<file path="src/rtl/cpu_debug_pkg.sv">
// Shared CPU debug definitions: dump FSM states, dump counter width and the
// register-file geometry defaults shared with the register file.
package cpu_debug_pkg;

  localparam int unsigned DUMP_CNT_W  = 8;
  localparam int unsigned RF_DATA_W   = 8;
  localparam int unsigned RF_NUM_REGS = 8;

  typedef enum logic [1:0] {
    DUMP_IDLE,
    DUMP_LOAD,
    DUMP_SEND
  } dump_state_e;

endpackage

</file>
<file path="src/rtl/rise_edge_detect.sv">
// Level-to-pulse converter: registers the level and flags a 0->1 transition
// in the same cycle the level rises.
module rise_edge_detect (
  input  logic clk,
  input  logic reset,
  input  logic level,
  output logic rise_c
);

  logic level_q;

  always_ff @(posedge clk) begin
    if (reset) begin
      level_q <= 1'b0;
    end else begin
      level_q <= level;
    end
  end

  assign rise_c = level & ~level_q;

endmodule

</file>
<file path="src/rtl/reg_dump_engine.sv">
// Register-file dump engine: on a halt rising edge or an explicit request,
// streams every register out as an indexed valid/ready word stream.
module reg_dump_engine
  import cpu_debug_pkg::*;
#(
  parameter int unsigned DATA_W       = RF_DATA_W,
  parameter int unsigned NUM_REGS     = RF_NUM_REGS,
  parameter int unsigned IDX_W        = $clog2(NUM_REGS),
  parameter bit          AUTO_ON_HALT = 1'b1
) (
  input  logic                  clk,
  input  logic                  reset,
  input  logic                  halt,
  input  logic                  dump_req,
  output logic [IDX_W-1:0]      rf_raddr,
  input  logic [DATA_W-1:0]     rf_rdata,
  output logic                  out_valid,
  input  logic                  out_ready,
  output logic [DATA_W-1:0]     out_data,
  output logic [IDX_W-1:0]      out_idx,
  output logic                  out_last,
  output logic                  busy,
  output logic                  done,
  output logic [DUMP_CNT_W-1:0] dump_count
);

  localparam logic [IDX_W-1:0] LAST_IDX = IDX_W'(NUM_REGS - 1);

  dump_state_e           state_q, state_d;
  logic [IDX_W-1:0]      ptr_q, ptr_d;
  logic                  valid_d, last_d, busy_d, done_d;
  logic [DATA_W-1:0]     data_d;
  logic [IDX_W-1:0]      idx_d;
  logic [DUMP_CNT_W-1:0] cnt_d;
  logic                  halt_rise_c;
  logic                  trig_c;

  rise_edge_detect u_halt_edge (
    .clk    (clk),
    .reset  (reset),
    .level  (halt),
    .rise_c (halt_rise_c)
  );

  assign trig_c   = dump_req | (AUTO_ON_HALT & halt_rise_c);
  assign rf_raddr = ptr_q;

  // Next-state and datapath; triggers outside IDLE are simply dropped
  always_comb begin
    state_d = state_q;
    ptr_d   = ptr_q;
    valid_d = out_valid;
    data_d  = out_data;
    idx_d   = out_idx;
    last_d  = out_last;
    busy_d  = busy;
    done_d  = 1'b0;
    cnt_d   = dump_count;
    case (state_q)
      DUMP_IDLE: begin
        if (trig_c) begin
          ptr_d   = '0;
          busy_d  = 1'b1;
          state_d = DUMP_LOAD;
        end
      end
      DUMP_LOAD: begin
        data_d  = rf_rdata;
        idx_d   = ptr_q;
        last_d  = (ptr_q == LAST_IDX);
        valid_d = 1'b1;
        state_d = DUMP_SEND;
      end
      DUMP_SEND: begin
        if (out_valid && out_ready) begin
          valid_d = 1'b0;
          if (out_last) begin
            busy_d  = 1'b0;
            done_d  = 1'b1;
            cnt_d   = dump_count + DUMP_CNT_W'(1);
            state_d = DUMP_IDLE;
          end else begin
            ptr_d   = ptr_q + IDX_W'(1);
            state_d = DUMP_LOAD;
          end
        end
      end
      default: begin
        state_d = DUMP_IDLE;
      end
    endcase
  end

  always_ff @(posedge clk) begin
    if (reset) begin
      state_q    <= DUMP_IDLE;
      ptr_q      <= '0;
      out_valid  <= 1'b0;
      out_data   <= '0;
      out_idx    <= '0;
      out_last   <= 1'b0;
      busy       <= 1'b0;
      done       <= 1'b0;
      dump_count <= '0;
    end else begin
      state_q    <= state_d;
      ptr_q      <= ptr_d;
      out_valid  <= valid_d;
      out_data   <= data_d;
      out_idx    <= idx_d;
      out_last   <= last_d;
      busy       <= busy_d;
      done       <= done_d;
      dump_count <= cnt_d;
    end
  end

endmodule

</file>
<file path="config.mk">
export PLATFORM = asap7
export DESIGN_NAME = reg_dump_engine
export DESIGN_NICKNAME = d
export VERILOG_FILES = /design/src/rtl/cpu_debug_pkg.sv /design/src/rtl/rise_edge_detect.sv /design/src/rtl/reg_dump_engine.sv
export SDC_FILE = /design/constraint.sdc
export NUM_CORES = 1
export LEC_CHECK = 0
export BUFFER_PORTS_ARGS = -buffer_cell BUFx2_ASAP7_75t_R
export CAP_MARGIN = 25
export CORE_ASPECT_RATIO = 0.7
export CORE_UTILIZATION = 30
export CORNER = BC
export DETAILED_ROUTE_END_ITERATION = 12
export GPL_TIMING_DRIVEN = 0
export MAX_ROUTING_LAYER = M5
export PLACE_DENSITY = 0.6
export SKIP_LAST_GASP = 1
export SLEW_MARGIN = 0
export SYNTH_ARGS = -nofsm -noshare
export SYNTH_HDL_FRONTEND = slang
export SYNTH_HIERARCHICAL = 1
export SYNTH_MINIMUM_KEEP_SIZE = 0
export SYNTH_SLANG_ARGS = --single-unit
export TNS_END_PERCENT = 50
</file>
<file path="constraint.sdc">
# times in ps, capacitances in fF
create_clock -name clk -period 190 [get_ports clk]
set_clock_uncertainty 5 [all_clocks]
set_input_delay 38 -clock clk [delete_from_list [all_inputs] [get_ports clk]]
set_output_delay 38 -clock clk [all_outputs]
set_load 1 [all_outputs]
</file>
==> impl_metrics.json <==
{
  "first_global_vias": 1337,
  "synth.largest_area_cell": "DFFHQNx1_ASAP7_75t_R",
  "num-fill-cells": 329,
  "postCtsSetupBuffers": 0,
  "placement.io_buffers": 38,
  "worst-endpoint-arrival_ps": 207,
  "gpl.final_weighted_congestion": 0.582,
  "timing_hold_violations_final": 0,
  "element_type_at_the_critical_path_end": "flip-flop",
  "type_of_the_setup_path_with_the_least_slack": "flip-flop to flip-flop",
  "highest_clock_rate_ghz": 5.50,
  "final_cell_area_um2": 23.7,
  "grt-busiest-layer": "M2",
  "die_h_um": 8.65,
  "layout.cells.most_common": "BUFx2_ASAP7_75t_R",
  "post_synthesis_sequential_area_ratio": 0.446,
  "postCtsHoldBufs": 0,
  "tritoncts_buffers": 5,
  "numClockSinks": 29,
  "ioPinCount": 39,
  "drc_errors": 0,
  "power.switching_fraction": 0.269,
  "grt_first_pass_wirelength_um": 620,
  "clkTransAtPathRegs_ps": 19,
  "grt_start_max_net_pins": 11,
  "globalRoutem2Util": 0.118,
  "totalWireLength_um": 369,
  "dpl-instance-area_um2": 23.1,
  "p_leak_uw": 0.0145,
  "drt_pre_antenna_iters": 4,
  "synth.avg_cell_area_um2": 0.129,
  "floorplan.initialDensity": 0.310,
  "die-area_um2": 99.5,
  "grtUsageTotal": 0.0629,
  "area_growth_syn_to_layout_pct": 24.9,
  "floorplan.rows": 24,
  "number_of_drc_violations_after_detailed_routing_iteration_0": 32,
  "slew_viol_final": 0,
  "instances_no_fill": 240,
  "switching_power_uw": 133,
  "global_route.overflow_total": 0,
  "post_route_minimum_period_ps": 182,
  "cp.required_ps": 215,
  "core-area_um2": 61.2,
  "timing.max_slew.rel_slack": 0.864,
  "vias": 1360,
  "routed_via_density": 5.67,
  "hpwlAfterDp_um": 286,
  "syn-instance-count": 147,
  "seqPwrFrac": 0.525,
  "wl_per_cell_um": 1.54,
  "syn-num-nets": 160,
  "ys_ff_latch": 29,
  "rsz0062_at_grt": "false",
  "finalSetupTns_ps": 0,
  "clkLatencyLatePin_ps": 35,
  "worstHoldPathType": "input pin to flip-flop",
  "antenna_violating_nets_post_route": 0,
  "cp_max_fo": 10,
  "synth_largest_type_area_fraction": 0.446,
  "post_synth_instance_area_um2": 19.0,
  "drv.max_cap_violation_count": 0,
  "synthTopCellsByArea": "DFFHQNx1_ASAP7_75t_R 45%, OA211x2_ASAP7_75t_R 9.2%, INVx1_ASAP7_75t_R 7.2%, OR3x1_ASAP7_75t_R 5.5%, AND3x1_ASAP7_75t_R 2.8%",
  "timing_worst_slew_pin_value_ps": 43.6,
  "cts.repair.resized": 0,
  "p_clk_frac": 0.265,
  "h-tree-depth": 2,
  "placed_cells_incl_taps": 233,
  "critical_path.startpoint_type": "flip-flop",
  "synthDistinctLibCells": 28,
  "chipWidth_um": 11.5,
  "timing.final.crit_share": 0.957,
  "cts-root-buf": "BUFx2_ASAP7_75t_R",
  "number_of_warnings_reported_in_the_yosys_synthesis_log": 33,
  "insertedDiodeCount": 0,
  "finalSetupViolations": 0,
  "power.share.combinational": 0.209,
  "globalRoutem4Util": 0.0152,
  "max-clock-path-buffers": 2,
  "most_frequent_cells_in_the_layout": "50 x BUFx2_ASAP7_75t_R, 31 x INVx1_ASAP7_75t_R, 29 x DFFHQNx1_ASAP7_75t_R",
  "tritoncts_clock_tree": "done",
  "status": "finished, final reports clean",
  "num-nets-final": 205,
  "grt.m3_usage": 0.0794,
  "power.density_nw_per_um2": 20900,
  "final_layout_size_suffix_gt1_frac": 0.464,
  "power_report.internal_total_uw": 361,
  "vdd_ir_drop_max_mv": 3.73
}
## final cells by class
type	instances	area [um^2]	share of cell area
Inverter	32	1.41	0.0597
Multi-Input combinational cell	79	8.50	0.359
Clock buffer	7	0.554	0.0234
Sequential cell	29	8.46	0.357
Buffer	7	0.583	0.0246
Timing Repair Buffer	38	2.77	0.117
Tap cell	48	1.40	0.0591
## flip-flops by register name (all words and copies together), names as in the netlist
signal               cells
out_last                 1
u_halt_edge/level_q      1
done                     1
out_idx                  3
busy                     1
state_q                  2
out_valid                1
out_data                 8
dump_count               8
rf_raddr                 3
## metrics by stage
| stage | utilization | hold slack (ps) | power, uW | setup WS, ps |
|---|---|---|---|---|
| 2_1_floorplan | - | 27.7 | 342 | 10.3 |
| 6_report | 0.387 | 9.68 | 494 | 8.08 |
| 4_1_cts | 0.387 | 8.72 | 498 | 8.72 |
| 5_1_grt | 0.387 | 7.50 | 511 | 3.89 |
| 3_3_place_gp | 0.378 | 38.5 | 372 | 4.56 |
| 3_5_place_dp | 0.378 | 37.4 | 372 | 4.31 |
## critical path: stages, from the launching register on
cell,delay [ps]
DFFHQNx1_ASAP7_75t_R,40
BUFx6f_ASAP7_75t_R,18
OR3x2_ASAP7_75t_R,30
OR5x1_ASAP7_75t_R,44
XNOR2x2_ASAP7_75t_R,25
AND2x2_ASAP7_75t_R,14
## synthesized netlist by cell type
library cell          number
OR4x1_ASAP7_75t_R          4
OR5x1_ASAP7_75t_R          2
AOI221x1_ASAP7_75t_R       1
AND3x1_ASAP7_75t_R         6
OA21x2_ASAP7_75t_R         4
INVx1_ASAP7_75t_R         31
OR3x1_ASAP7_75t_R         12
INVx2_ASAP7_75t_R          1
NAND2x1_ASAP7_75t_R        6
NOR2x1_ASAP7_75t_R         2
OA211x2_ASAP7_75t_R       15
AND2x4_ASAP7_75t_R         2
AO21x1_ASAP7_75t_R         4
AO221x1_ASAP7_75t_R        1
OAI21x1_ASAP7_75t_R        3
OR3x2_ASAP7_75t_R          1
DFFHQNx1_ASAP7_75t_R      29
OR4x2_ASAP7_75t_R          2
OR2x2_ASAP7_75t_R          2
NAND3x1_ASAP7_75t_R        1
XNOR2x2_ASAP7_75t_R        3
OR3x4_ASAP7_75t_R          1
BUFx2_ASAP7_75t_R          6
AO31x2_ASAP7_75t_R         1
AOI21x1_ASAP7_75t_R        1
BUFx6f_ASAP7_75t_R         1
AND3x2_ASAP7_75t_R         1
AND2x2_ASAP7_75t_R         4
## logic make-up after synthesis
| group | Yosys count | share of synthesized area |
|---|---|---|
| flops | 29 | 0.446 |
| compound gates | 30 | 0.188 |
| xor+xnor | 3 | 0.0254 |
| simple gates | 46 | 0.235 |
| buf+inv | 39 | 0.105 |
## power by group through the flow
stage                     sequential, uW  combinational, uW  clock [uW]
after floorplan                      268               74.3           0
after global placement               268                104           0
after detailed placement             268                104           0
after CTS                            259                104         134
after global routing                 260                108         142
final                                259                103         131
## metal layers
metal	routed length, um	up-vias	share of wire
M7	0	-	0
M4	21	39	0.057
M2	172	672	0.47
M1	-	580	-
M3	148	69	0.40
M6	0	0	0
M5	26	0	0.070
## final timing paths
check                                 start                   to  slack (ps)  cells past startpoint
worst max register to register   state_q[1]        dump_count[4]           8                      5
worst min-delay path                   halt  u_halt_edge/level_q          10                      2
worst max-delay path             state_q[1]        dump_count[4]           8                      5
worst min register to register  rf_raddr[1]          rf_raddr[1]          38                      1
Note: power is estimated with default switching activity, not from simulation.
